<file path="src/rtl/sw_debounce.sv">
// Switch input conditioning: per-bit two-flop synchroniser, stable-count debounce
// filter and change pulses. Interrupt request logic is built only with SW_DEBOUNCE_IRQ_EN.
module sw_debounce #(
  parameter int WIDTH         = 16,
  parameter int STABLE_CYCLES = 50000
) (
  input  logic             clk_i,
  input  logic             rst_n_i,
  input  logic [WIDTH-1:0] sw_i,
  input  logic [WIDTH-1:0] sw_mask_i,
  input  logic             int_fin_i,
  output logic [WIDTH-1:0] sw_o,
  output logic [WIDTH-1:0] sw_changed_o,
  output logic             int_req_o
);

  localparam int              CNT_W    = $clog2(STABLE_CYCLES + 1);
  localparam logic [CNT_W-1:0] CNT_LAST = CNT_W'(STABLE_CYCLES - 1);

  logic [WIDTH-1:0]            sync1_q, sync1_d;
  logic [WIDTH-1:0]            sync2_q, sync2_d;
  logic [WIDTH-1:0]            sw_q, sw_d;
  logic [WIDTH-1:0]            chg_q, chg_d;
  logic [WIDTH-1:0][CNT_W-1:0] cnt_q, cnt_d;

  // Filter: a bit adopts its synchronised value only after STABLE_CYCLES
  // consecutive differing samples; any agreeing sample discards the count.
  always_comb begin
    sync1_d = sw_i;
    sync2_d = sync1_q;
    sw_d    = sw_q;
    chg_d   = '0;
    cnt_d   = cnt_q;
    for (int b = 0; b < WIDTH; b++) begin
      if (sync2_q[b] == sw_q[b]) begin
        cnt_d[b] = '0;
      end else if (cnt_q[b] < CNT_LAST) begin
        cnt_d[b] = cnt_q[b] + CNT_W'(1);
      end else begin
        sw_d[b]  = sync2_q[b];
        chg_d[b] = 1'b1;
        cnt_d[b] = '0;
      end
    end
  end

  always_ff @(posedge clk_i or negedge rst_n_i) begin
    if (!rst_n_i) begin
      sync1_q <= '0;
      sync2_q <= '0;
      sw_q    <= '0;
      chg_q   <= '0;
      cnt_q   <= '0;
    end else begin
      sync1_q <= sync1_d;
      sync2_q <= sync2_d;
      sw_q    <= sw_d;
      chg_q   <= chg_d;
      cnt_q   <= cnt_d;
    end
  end

  assign sw_o         = sw_q;
  assign sw_changed_o = chg_q;

`ifdef SW_DEBOUNCE_IRQ_EN
  logic int_req_q, int_req_d;

  // Sticky request: a masked-in change sets it and outranks a same-edge acknowledge.
  always_comb begin
    int_req_d = int_req_q;
    if (|(chg_d & sw_mask_i)) begin
      int_req_d = 1'b1;
    end else if (int_fin_i) begin
      int_req_d = 1'b0;
    end else begin
      int_req_d = int_req_q;
    end
  end

  always_ff @(posedge clk_i or negedge rst_n_i) begin
    if (!rst_n_i) begin
      int_req_q <= 1'b0;
    end else begin
      int_req_q <= int_req_d;
    end
  end

  assign int_req_o = int_req_q;
`else
  logic unused_irq_inputs;
  assign unused_irq_inputs = ^{sw_mask_i, int_fin_i};
  assign int_req_o         = 1'b0;
`endif

endmodule
</file>
<file path="config.mk">
export PLATFORM = ihp-sg13g2
export DESIGN_NAME = sw_debounce
export DESIGN_NICKNAME = d
export VERILOG_FILES = /design/src/rtl/sw_debounce.sv
export SDC_FILE = /design/constraint.sdc
export NUM_CORES = 1
export LEC_CHECK = 0
export ABC_CLOCK_PERIOD_IN_PS = 1850
export BUFFER_PORTS_ARGS = -buffer_cell sg13g2_buf_2
export CORE_ASPECT_RATIO = 0.75
export CORE_MARGIN = 35
export CORE_UTILIZATION = 28
export DETAILED_ROUTE_END_ITERATION = 8
export PLACE_DENSITY = 0.45
export SETUP_SLACK_MARGIN = 0.02
export SLEW_MARGIN = 20
export SYNTH_ARGS = -nofsm -noshare
export SYNTH_HDL_FRONTEND = slang
export SYNTH_SLANG_ARGS = --single-unit
</file>
<file path="constraint.sdc">
create_clock -name clk_i -period 1.85 [get_ports clk_i]
set_input_delay 0.185 -clock clk_i [delete_from_list [all_inputs] [get_ports clk_i]]
set_output_delay 0.185 -clock clk_i [all_outputs]
set_load 0.03 [all_outputs]
</file>
# Yosys cells after proc, flatten, opt, wreduce, memory -nomap -nowiden
# Cells that the tools add are included.
# op_classes
magnitude_cmp	16
n_reduce_logical	16
muxes	64
n_addsub	16
n_bitwise	32
eq_ne	16
# op_table
op	count
16-bit 2-to-1 mux	32
16-bit by 1-bit adder with 16-bit output, second input constant	16
16-bit < comparator, second input constant	16
1-bit 2-to-1 mux	32
1-bit NOT	32
2-bit AND reduction	16
1-bit equality test	16
# word_totals
ff_bits	320
out_inout_bits	33
wordCells	195

# Depth between registers and ports, before layout
# Gate-level depths: netlist (run 1).
# logic_depth
depth_word	3
ltp_mapped	8

# Worst setup path before layout (run 1)
# No wires, ideal clock.
# synth_timing
kind	register to register
start	reg cnt_q[16] in the netlist's numbering
end	reg cnt_q[28] in the netlist's numbering
t_required_ns	1.730
setup_slack_ns	0.810
stages_incl_launch_ff	9
t_arrival_ns	0.920
setup_time_ns	0.120
path_cell_list	dfrbpq_1 buf_8 nand4_1 buf_4 a221oi_1 or3_1 buf_8 buf_16 nor2_2
# synth_lines
item	line	rtl
start, declared	24	logic [WIDTH-1:0][CNT_W-1:0] cnt_q, cnt_d;
start signal, assigned	59	cnt_q <= cnt_d;

==> reports/summary.log, run 1 <==
INFO  timing         worst-slew-pin-transition=308ps
INFO  worst_hold_path timing.hold.worst_path_depth=0
INFO  routing        routed_wl_metal3=18.6mm
INFO  power          power.switching_fraction=0.144
INFO  routing        via_count=9815
INFO  placed_design  dp.cells=1555
INFO  synth          synth_common_cells=nor2_1 (333), dfrbpq_1 (320), xnor2_1 (204)
INFO  critical_path  regToRegStartpoint=cnt_q[0]$_DFF_PN0_
INFO  grt            groute.usage.overall=0.0351
INFO  die            boundaryPins=68
INFO  synth          syn_area_per_cell=18.7um2
INFO  finish         antennaDiodeCount=0
INFO  timing         grt_setup_unrepaired=false
INFO  synth          syn-instance-count=1462
INFO  synth          synth_most_common_cell=nor2_1
INFO  grt            grt_pass1_wl=64.3mm
INFO  synth          syn_nets=1497
INFO  critical_path  worstSetupEndpointType=register
INFO  cts            cts.hold.buffers_added=16
INFO  power          power_frac_comb=0.019
INFO  synth          postSynthRegisterBits=320
INFO  die            overall_die_area=0.147mm2
INFO  timing         timing.max_slew.rel_slack=0.877
INFO  synth          yosys-top-cells-area=dfrbpq_1 (57%), xnor2_1 (11%), nor2_1 (8.8%)
INFO  cts            tritoncts.num_buffers=49
INFO  timing         worst_hold_check_slack=189ps
INFO  power          static-leakage-power=4240nW
INFO  worst_hold_path hold_end=sync2_q[3]$_DFF_PN0_
INFO  synth          ys.flop_type=dfrbpq_1
INFO  critical_path  setup.reg_to_reg.worst_slack=500ps
INFO  critical_path  worst_path_slowest_cell=nand4_1
INFO  critical_path  crit_chain=nand4_1, a221oi_1, or3_1, buf_1, nor2_1
INFO  synth          synth-seq-area-share=0.572
INFO  routing        drt-pass1-iter-count=4
INFO  critical_path  critical_path_stages=5
INFO  cts            cts_sinks=320
INFO  grt            first_global_vias=10.7k
INFO  power          design_internal_power=13.4mW
INFO  power          power_frac_clock=0.374
INFO  critical_path  reg2regPathDepth=5
INFO  grt            antenna_found_initial=0
INFO  synth          multiplexer_share_of_the_synthesized_area=0.0106
INFO  cts            max-clock-path-buffers=3
INFO  timing         layout_worst_path_cycle_share=0.728
INFO  job            max-cap-violations=0
INFO  critical_path  cp_max_fo=8
INFO  timing         pins_over_their_fanout_limit=0
INFO  routing        route.detailed.vias_per_inst=6.06
INFO  cts            post_cts_setup_repair_buffer_count=0
INFO  worst_hold_path hp-class=register to register
INFO  worst_hold_path hp-start=sync1_q[3]$_DFF_PN0_
INFO  finish         post-route-util=0.315
INFO  synth          cell_area_after_synthesis=0.0274mm2
INFO  power          ir_drop=9420uV
INFO  die            dieWidth=431um
INFO  critical_path  worstPathRequired=2000ps
INFO  routing        metal2Wirelength=20.4mm
INFO  synth          post-synth-top-area-cell=dfrbpq_1
INFO  die            coreArea=0.0955mm2
INFO  routing        drtAntennaViolNets=0
INFO  die            die_height=341um
INFO  placed_design  place.port_buffers=49
INFO  cts            clkTransAtPathRegs=20ps
INFO  routing        routed-wl-metal4=31um
INFO  timing         setup_viol=0
INFO  routing        drt-total-wl=39.1mm
INFO  critical_path  regToRegEndpoint=cnt_q[5]$_DFF_PN0_
INFO  cts            clock-root-buffer=buf_16
INFO  grt            grt_start_max_net_pins=9
INFO  power          net-switching-power=2.27mW
INFO  critical_path  criticalPathCategory=register to register
INFO  critical_path  cp.buffers_inverters=1
INFO  timing         fin_worst_skew=4.16ps
INFO  routing        drc=0
INFO  timing         totalNegativeSetupSlack=0ps
INFO  critical_path  cp_slowest_stage_delay=290ps
INFO  power          seqPwrFrac=0.607
INFO  routing        initial_drc_count=294
INFO  synth          xor_xnor_fraction_of_synth_area=0.126
INFO  synth          yosysWarnings=1
INFO  cts            cts_max_level=3
INFO  cts            post_cts_resized=0
INFO  critical_path  worst_ep_arrival_time=1500ps
INFO  timing         hold_violations=0
INFO  cts            cts_tree=built
INFO  finish         drive_above_1_share=0.0716
INFO  die            well_tap_count=0
INFO  power          p_per_area=523mW/mm2
INFO  die            rows=70
INFO  timing         max_clock_freq=742MHz
INFO  synth          yosysUniqueCellTypes=26
INFO  outcome        outcome=complete, no violations
INFO  synth          synth-compound-area-share=0.0158
INFO  placed_design  place.gp.congestion=0.466
INFO  finish         final.fill_count=6155
INFO  timing         maxSlewViolCount=0
INFO  finish         syn_to_final_growth=9.72%
INFO  placed_design  dp.final_hpwl=28.0mm
INFO  die            floorplan.initialDensity=0.287
INFO  critical_path  path_delay_family=simple AND/OR/NAND/NOR gates
INFO  finish         final-instance-count-excl-fill=1620
INFO  grt            grt_overflow_total=0
INFO  synth          dominant_combinational_cell_family_by_area_after_synthesis=simple AND/OR/NAND/NOR gates
INFO  finish         finish.net_count=1657
INFO  timing         period_needed=1350ps
INFO  synth          synth_simple_gate_area_share=0.219
INFO  routing        wl_per_cell=24.1um
INFO  synth          area_share_of_the_largest_cell_type_after_synthesis=0.572
INFO  cts            clock_network_latency_to_the_later_pin_of_the_worst_skew_pair=270ps
INFO  critical_path  worstSetupStartpointType=register
-- power groups by stage --
stage / Clock, mW / Combinational (mW) / Sequential [mW]
final: 5.88 / 0.303 / 9.54
after global routing: 6.30 / 0.347 / 9.55
after CTS: 6.04 / 0.315 / 9.54
after detailed placement: 0 / 0.292 / 9.62
after global placement: 0 / 0.289 / 9.62
after floorplan: 0 / 0.186 / 9.61
-- registers in the layout, indices dropped and copies added (netlist names) --
register	cells
cnt_q	256
sync1_q	16
sw_changed_o	16
sw_o	16
sync2_q	16
-- how the worst max path moves through the flow --
stage,startpoint,to,slack (ps)
CTS,cnt_q[0]$_DFF_PN0_,cnt_q[5]$_DFF_PN0_,510
finish,cnt_q[0]$_DFF_PN0_,cnt_q[5]$_DFF_PN0_,500
global route,cnt_q[144]$_DFF_PN0_,cnt_q[147]$_DFF_PN0_,360
floorplan,cnt_q[16]$_DFF_PN0_,cnt_q[28]$_DFF_PN0_,810
detailed placement,cnt_q[0]$_DFF_PN0_,cnt_q[5]$_DFF_PN0_,500
global placement,cnt_q[0]$_DFF_PN0_,cnt_q[5]$_DFF_PN0_,540
-- cells by family (layout without fill, tap and decap cells) --
logic type             Yosys count  after routing
multiplexers                    16             16
flip-flops                     320            320
XOR/XNOR                       237            237
AND/OR/NAND/NOR                702            702
buffers and inverters          148            306
other                            1              1
AO/OA/AOI/OAI                   38             38
-- routing by layer --
metal	vias up	part of all wire	track usage
Metal5	-	0	0
Metal4	0	0.00079	0
Metal3	11	0.48	0.0646
Metal2	4367	0.52	0.0764
Metal1	5437	-	-
-- through the flow --
stage	total power, mW	instance area (um2)	worst slack (ps)
after floorplan	9.79	27400	810
after global placement	9.90	27600	539
after detailed placement	9.91	27600	502
after CTS	15.9	30100	506
after global routing	16.2	30100	356
final	15.7	30100	502
-- placed cells by master (no fill, tap or decap) --
master and count:
a21oi_1 19, a221oi_1 16, and4_1 1, buf_1 107, buf_16 49, buf_2 52, buf_8 2, dfrbpq_1 320
dlygate4sd3_1 16, inv_1 80, mux2_1 16, nand2_1 64, nand3_1 65, nand4_1 68, nor2_1 333, nor2_2 10
nor3_1 78, nor3_2 2, nor4_1 62, nor4_2 1, o21ai_1 3, or2_1 2, or3_1 16, tielo 1
xnor2_1 204, xor2_1 33
-- cell type report --
type                    instances  area, um2  share of cell area
flip-flops and latches        320      15700               0.522
clock buffers                  49       2220              0.0740
multi-input cells             993      10200               0.338
inverters                      80        435              0.0145
tie cells                       1       7.26            0.000241
repair buffers                177       1560              0.0518
Note: power is estimated with default switching activity, not from simulation.
==> inputs of run 2 (changes only) <==
--- a/config.mk
+++ b/config.mk
@@ -5,7 +5,7 @@
 export SDC_FILE = /design/constraint.sdc
 export NUM_CORES = 1
 export LEC_CHECK = 0
-export ABC_CLOCK_PERIOD_IN_PS = 1850
+export ABC_CLOCK_PERIOD_IN_PS = 1400
 export BUFFER_PORTS_ARGS = -buffer_cell sg13g2_buf_2
 export CORE_ASPECT_RATIO = 0.75
 export CORE_MARGIN = 35
==> constraint.sdc (replaced) <==
create_clock -name clk_i -period 1.4 [get_ports clk_i]
set_input_delay 0.14 -clock clk_i [delete_from_list [all_inputs] [get_ports clk_i]]
set_output_delay 0.14 -clock clk_i [all_outputs]
set_load 0.03 [all_outputs]
==> run 2 against run 1 <==
Against the previous run:
- first-iteration DRC count shrank 5.1%
- non-clock buffer count grew 16
- combinational power grew 41%
- clock power grew 32%
- sequential power grew 32%
- cell area grew 0.88%
==> reports/summary.log, run 2 (synthesis results as in run 1) <==
INFO  grt            antenna_found_initial=0
INFO  timing         fin_worst_skew=4.59ps
INFO  finish         drive_above_1_share=0.0892
INFO  critical_path  cp_max_fo=6
INFO  routing        drt-pass1-iter-count=4
INFO  cts            clock-root-buffer=buf_16
INFO  outcome        outcome=complete, no violations
INFO  cts            cts_sinks=320
INFO  timing         worst_hold_check_slack=190ps
INFO  routing        route.detailed.vias_per_inst=6.06
INFO  placed_design  dp.cells=1571
INFO  routing        via_count=9908
INFO  power          power=20.8mW
INFO  timing         maxSlewViolCount=0
INFO  finish         final-instance-count-excl-fill=1636
INFO  critical_path  cp_slowest_stage_delay=230ps
INFO  finish         post-route-util=0.317
INFO  critical_path  worstSetupStartpointType=register
INFO  die            boundaryPins=68
INFO  cts            post_cts_setup_repair_buffer_count=0
INFO  timing         worst-slew-pin-transition=293ps
INFO  cts            clock_network_latency_to_the_later_pin_of_the_worst_skew_pair=270ps
INFO  finish         final.fill_count=6123
INFO  grt            grt_pass1_wl=63.3mm
INFO  critical_path  cp.buffers_inverters=2
INFO  power          p_per_area=686mW/mm2
INFO  routing        initial_drc_count=279
INFO  timing         timing.max_slew.rel_slack=0.883
INFO  timing         worst_slack=188ps
INFO  finish         layout_commonest_cell=nor2_1
INFO  critical_path  worst_path_slowest_cell=nand4_1
INFO  placed_design  pre_cts_ws=170ps
INFO  routing        wl_per_cell=23.6um
INFO  worst_hold_path hp-class=register to register
INFO  die            die_height=341um
INFO  cts            clkTransAtPathRegs=20ps
INFO  finish         multiInputGateArea=0.0102mm2
INFO  placed_design  dp.final_hpwl=27.9mm
INFO  grt            grt_most_used_layer=Metal2
INFO  grt            grt_start_max_net_pins=9
INFO  grt            grt_overflow_total=0
INFO  critical_path  worst_ep_arrival_time=1350ps
INFO  die            dieWidth=431um
INFO  grt            first_global_vias=10.6k
INFO  finish         antennaDiodeCount=0
INFO  finish         max_reg_flops=256
INFO  critical_path  worstSetupEndpointType=register
INFO  routing        drc=0
INFO  cts            tritoncts.num_buffers=49
INFO  timing         period_needed=1210ps
INFO  timing         grt_setup_unrepaired=false
INFO  finish         largest-register=cnt_q
INFO  power          ir_drop=9840uV
INFO  die            coreArea=0.0955mm2
INFO  placed_design  place.gp.congestion=0.466
INFO  finish         finish.net_count=1673
INFO  placed_design  place.port_buffers=49
INFO  die            rows=70
INFO  cts            cts_max_level=3
INFO  die            floorplan.initialDensity=0.287
INFO  timing         setup_viol=0
INFO  grt            grt_util_metal3=0.0623
INFO  routing        drtAntennaViolNets=0
INFO  timing         layout_worst_path_cycle_share=0.866
INFO  cts            cts_tree=built
INFO  timing         pins_over_their_fanout_limit=0
INFO  grt            gr-usage-metal4=0
INFO  die            well_tap_count=0
INFO  finish         postLayoutCellArea=0.0303mm2
INFO  timing         totalNegativeSetupSlack=0ps
INFO  finish         syn_to_final_growth=10.7%
INFO  critical_path  criticalPathCategory=register to register
INFO  critical_path  worstPathRequired=1540ps
INFO  timing         hold_violations=0
INFO  cts            max-clock-path-buffers=3
INFO  grt            grt.metal2_usage=0.0768
INFO  finish         register_area=0.0157mm2
INFO  grt            groute.usage.overall=0.0345
INFO  placed_design  placedInstanceArea=0.0278mm2
INFO  finish         leading_cell_types_in_the_layout_fill_and_taps_excluded=nor2_1 (333), dfrbpq_1 (320), xnor2_1 (204), buf_1 (93), inv_1 (80)
INFO  die            overall_die_area=0.147mm2
INFO  job            max-cap-violations=0
INFO  critical_path  path_delay_family=simple AND/OR/NAND/NOR gates
INFO  critical_path  crit_chain=nand4_1, buf_1, buf_1, nor3_2, nand4_1, a21oi_1
INFO  cts            post_cts_resized=0
INFO  timing         max_clock_freq=825MHz
INFO  power          static-leakage-power=4230nW
INFO  routing        drt-total-wl=38.6mm
==> run 2: cell types whose count changed in the layout (fill, tap and decap cells not counted) <==
cell,change
buf_4,+5
buf_2,+22
buf_16,+1
buf_8,+2
buf_1,-14
==> run 2: path summary, 6_finish.rpt <==
check	start	to	slack [ps]	cells past startpoint
worst max register to register	cnt_q[80]$_DFF_PN0_	cnt_q[88]$_DFF_PN0_	190	6
max in group asynchronous	rst_n_i	sw_o[3]$_DFFE_PN0P_	730	3
min in group asynchronous	rst_n_i	cnt_q[196]$_DFF_PN0_	340	2
worst min-delay path	sync1_q[7]$_DFF_PN0_	sync2_q[7]$_DFF_PN0_	190	0
worst min register to register	sync1_q[7]$_DFF_PN0_	sync2_q[7]$_DFF_PN0_	190	0
worst max-delay path	cnt_q[80]$_DFF_PN0_	cnt_q[88]$_DFF_PN0_	190	6
==> run 2: report_power, final <==
group / total (mW) / internal [mW] / switching, mW
Combinational: 0.427 / 0.178 / 0.249
Sequential: 12.6 / 12.5 / 0.0872
Clock: 7.75 / 5.09 / 2.66
Total: 20.8 / 17.8 / 2.99
==> run 2: worst reg2reg max path: stages, from the launching register on <==
cell and delay [ps]:
dfrbpq_1 220, nand4_1 230, buf_1 170, buf_1 130
nor3_2 110, nand4_1 140, a21oi_1 100
==> run 2: final cells by class <==
cell class                 instances  area share
clock buffer                      49      0.0733
inverter                          80      0.0144
multi-input combinational        993       0.335
sequential                       320       0.517
tie                                1    0.000239
timing repair buffer             193      0.0600
==> run 2: what timing repair did <==
item | 4_1_cts | 5_1_grt
hold buffers | 16 | 0
endpoints found under the hold margin | 16 | 0
endpoints found under the setup margin | 0 | 0
==> run 2: per-layer routing <==
layer	up-vias	routed length, um
Metal1	5467	-
Metal2	4402	20300
Metal3	39	18200
Metal4	0	142
Metal5	-	0
==> inputs of run 3 (changes only) <==
--- a/config.mk
+++ b/config.mk
@@ -10,6 +10,7 @@
 export CORE_ASPECT_RATIO = 0.75
 export CORE_MARGIN = 35
 export CORE_UTILIZATION = 28
+export CTS_BUF_LIST = sg13g2_buf_4
 export DETAILED_ROUTE_END_ITERATION = 8
 export PLACE_DENSITY = 0.45
 export SETUP_SLACK_MARGIN = 0.02
==> run 3 against run 2 <==
Against the previous run:
- the run now ends with max-fanout violations unresolved
- count of clock-buffer cells in the layout grew 32
- clock power shrank 42%
- cell count grew 3.9%
- critical path depth is the same
==> reports/summary.log, run 3 (synthesis results as in run 1) <==
INFO  outcome        outcome=finished, violations left
INFO  outcome        violations_in_the_final_reports=max-fanout violations
INFO  timing         worst_slack=179ps
INFO  die            coreArea=0.0955mm2
INFO  timing         hold_violations=0
INFO  die            die_height=341um
INFO  finish         max_reg_flops=256
INFO  cts            post_cts_resized=0
INFO  power          p_per_area=594mW/mm2
INFO  routing        drtAntennaViolNets=0
INFO  cts            clock-root-buffer=buf_4
INFO  die            floorplan.initialDensity=0.287
INFO  finish         syn_to_final_growth=7.59%
INFO  placed_design  dp.final_hpwl=27.9mm
INFO  grt            first_global_vias=10.8k
INFO  power          ir_drop=6390uV
INFO  placed_design  pre_cts_ws=170ps
INFO  cts            post_cts_setup_repair_buffer_count=0
INFO  routing        drt-total-wl=38.9mm
INFO  cts            clock_network_latency_to_the_later_pin_of_the_worst_skew_pair=460ps
INFO  cts            max-clock-path-buffers=3
INFO  grt            grt_overflow_total=0
INFO  cts            cts_tree=built
INFO  timing         period_needed=1220ps
INFO  routing        initial_drc_count=319
INFO  critical_path  cp_max_fo=6
INFO  timing         layout_worst_path_cycle_share=0.872
INFO  critical_path  worstSetupEndpointType=register
INFO  power          power=17.5mW
INFO  finish         finish.net_count=1700
INFO  placed_design  placedInstanceArea=0.0278mm2
INFO  grt            groute.usage.overall=0.0351
INFO  cts            tritoncts.num_buffers=76
INFO  die            well_tap_count=0
INFO  placed_design  place.port_buffers=49
INFO  routing        route.detailed.vias_per_inst=5.91
INFO  timing         max_clock_freq=819MHz
INFO  worst_hold_path hp-class=input pin to asynchronous set/reset pin
INFO  timing         worst-slew-pin-transition=295ps
INFO  placed_design  place.gp.congestion=0.466
INFO  timing         fin_worst_skew=16.1ps
INFO  cts            clkTransAtPathRegs=50ps
INFO  die            rows=70
INFO  die            boundaryPins=68
INFO  timing         timing.max_slew.rel_slack=0.882
INFO  die            overall_die_area=0.147mm2
INFO  finish         antennaDiodeCount=0
INFO  job            max-cap-violations=0
INFO  timing         maxSlewViolCount=0
INFO  routing        drt-pass1-iter-count=4
INFO  timing         pins_over_their_fanout_limit=1
INFO  grt            grt_start_max_net_pins=17
INFO  finish         leading_cell_types_in_the_layout_fill_and_taps_excluded=nor2_1 (333), dfrbpq_1 (320), xnor2_1 (204), inv_1 (101), buf_1 (93)
INFO  cts            cts_sinks=320
INFO  critical_path  worstPathRequired=1730ps
INFO  timing         grt_setup_unrepaired=false
INFO  grt            antenna_found_initial=1
INFO  finish         layout_commonest_cell=nor2_1
INFO  power          static-leakage-power=4230nW
INFO  routing        wl_per_cell=22.9um
INFO  timing         setup_viol=0
INFO  grt            grt_pass1_wl=64.3mm
INFO  critical_path  criticalPathCategory=register to register
INFO  finish         drive_above_1_share=0.111
INFO  critical_path  worst_ep_arrival_time=1560ps
INFO  finish         largest-register=cnt_q
INFO  cts            cts_max_level=4
INFO  routing        via_count=10.0k
INFO  timing         totalNegativeSetupSlack=0ps
INFO  die            dieWidth=431um
INFO  finish         postLayoutCellArea=0.0295mm2
INFO  routing        drc=0
INFO  timing         worst_hold_check_slack=149ps
INFO  critical_path  worstSetupStartpointType=register
-- run 3: path summary, 6_finish.rpt --
| path | slack, ps | endpoint | from | cells past startpoint |
|---|---|---|---|---|
| max | 180 | cnt_q[252]$_DFF_PN0_ | cnt_q[240]$_DFF_PN0_ | 6 |
| min | 150 | cnt_q[196]$_DFF_PN0_ | rst_n_i | 2 |
| max reg2reg | 180 | cnt_q[252]$_DFF_PN0_ | cnt_q[240]$_DFF_PN0_ | 6 |
| min reg2reg | 190 | sync2_q[5]$_DFF_PN0_ | sync1_q[5]$_DFF_PN0_ | 0 |
| max in group asynchronous | 910 | cnt_q[53]$_DFF_PN0_ | rst_n_i | 3 |
| min in group clk_i | 150 | sync1_q[3]$_DFF_PN0_ | sw_i[3] | 2 |
-- run 3: metrics by stage --
stage,utilization,cells
floorplan,-,1462
global placement,0.291,1571
detailed placement,0.291,1571
CTS,0.309,1699
global route,0.309,1699
finish,0.309,1699
-- run 3: cell type report --
class | count | area, um2
Clock buffer | 81 | 1180
Multi-Input combinational cell | 993 | 10200
Clock inverter | 31 | 201
Sequential cell | 320 | 15700
Inverter | 80 | 435
Timing Repair Buffer | 193 | 1820
Fill cell | 6234 | 66000
Tie cell | 1 | 7.26
-- run 3: power by group --
part	total (mW)	internal, mW	switching, mW
clock	4.51	2.21	2.30
sequential	12.6	12.5	0.0873
combinational	0.427	0.178	0.249
total	17.5	14.9	2.63
-- run 3: critical path: stages (launching register included) --
cell	delay [ps]
dfrbpq_1	230
nand4_1	180
buf_1	160
buf_1	150
nor4_1	220
xnor2_1	130
nor2_1	40
-- run 3: timing repair --
item	4_1_cts	5_1_grt
setup endpoints to repair	0	0
hold endpoints to repair	16	0
hold buffers	16	0
-- run 3: per-layer routing --
layer,up-vias,global-route usage,wire length [um]
Metal1,5564,-,-
Metal2,4439,0.0780,20500
Metal3,40,0.0635,18300
Metal4,2,0,100
Metal5,-,0,14
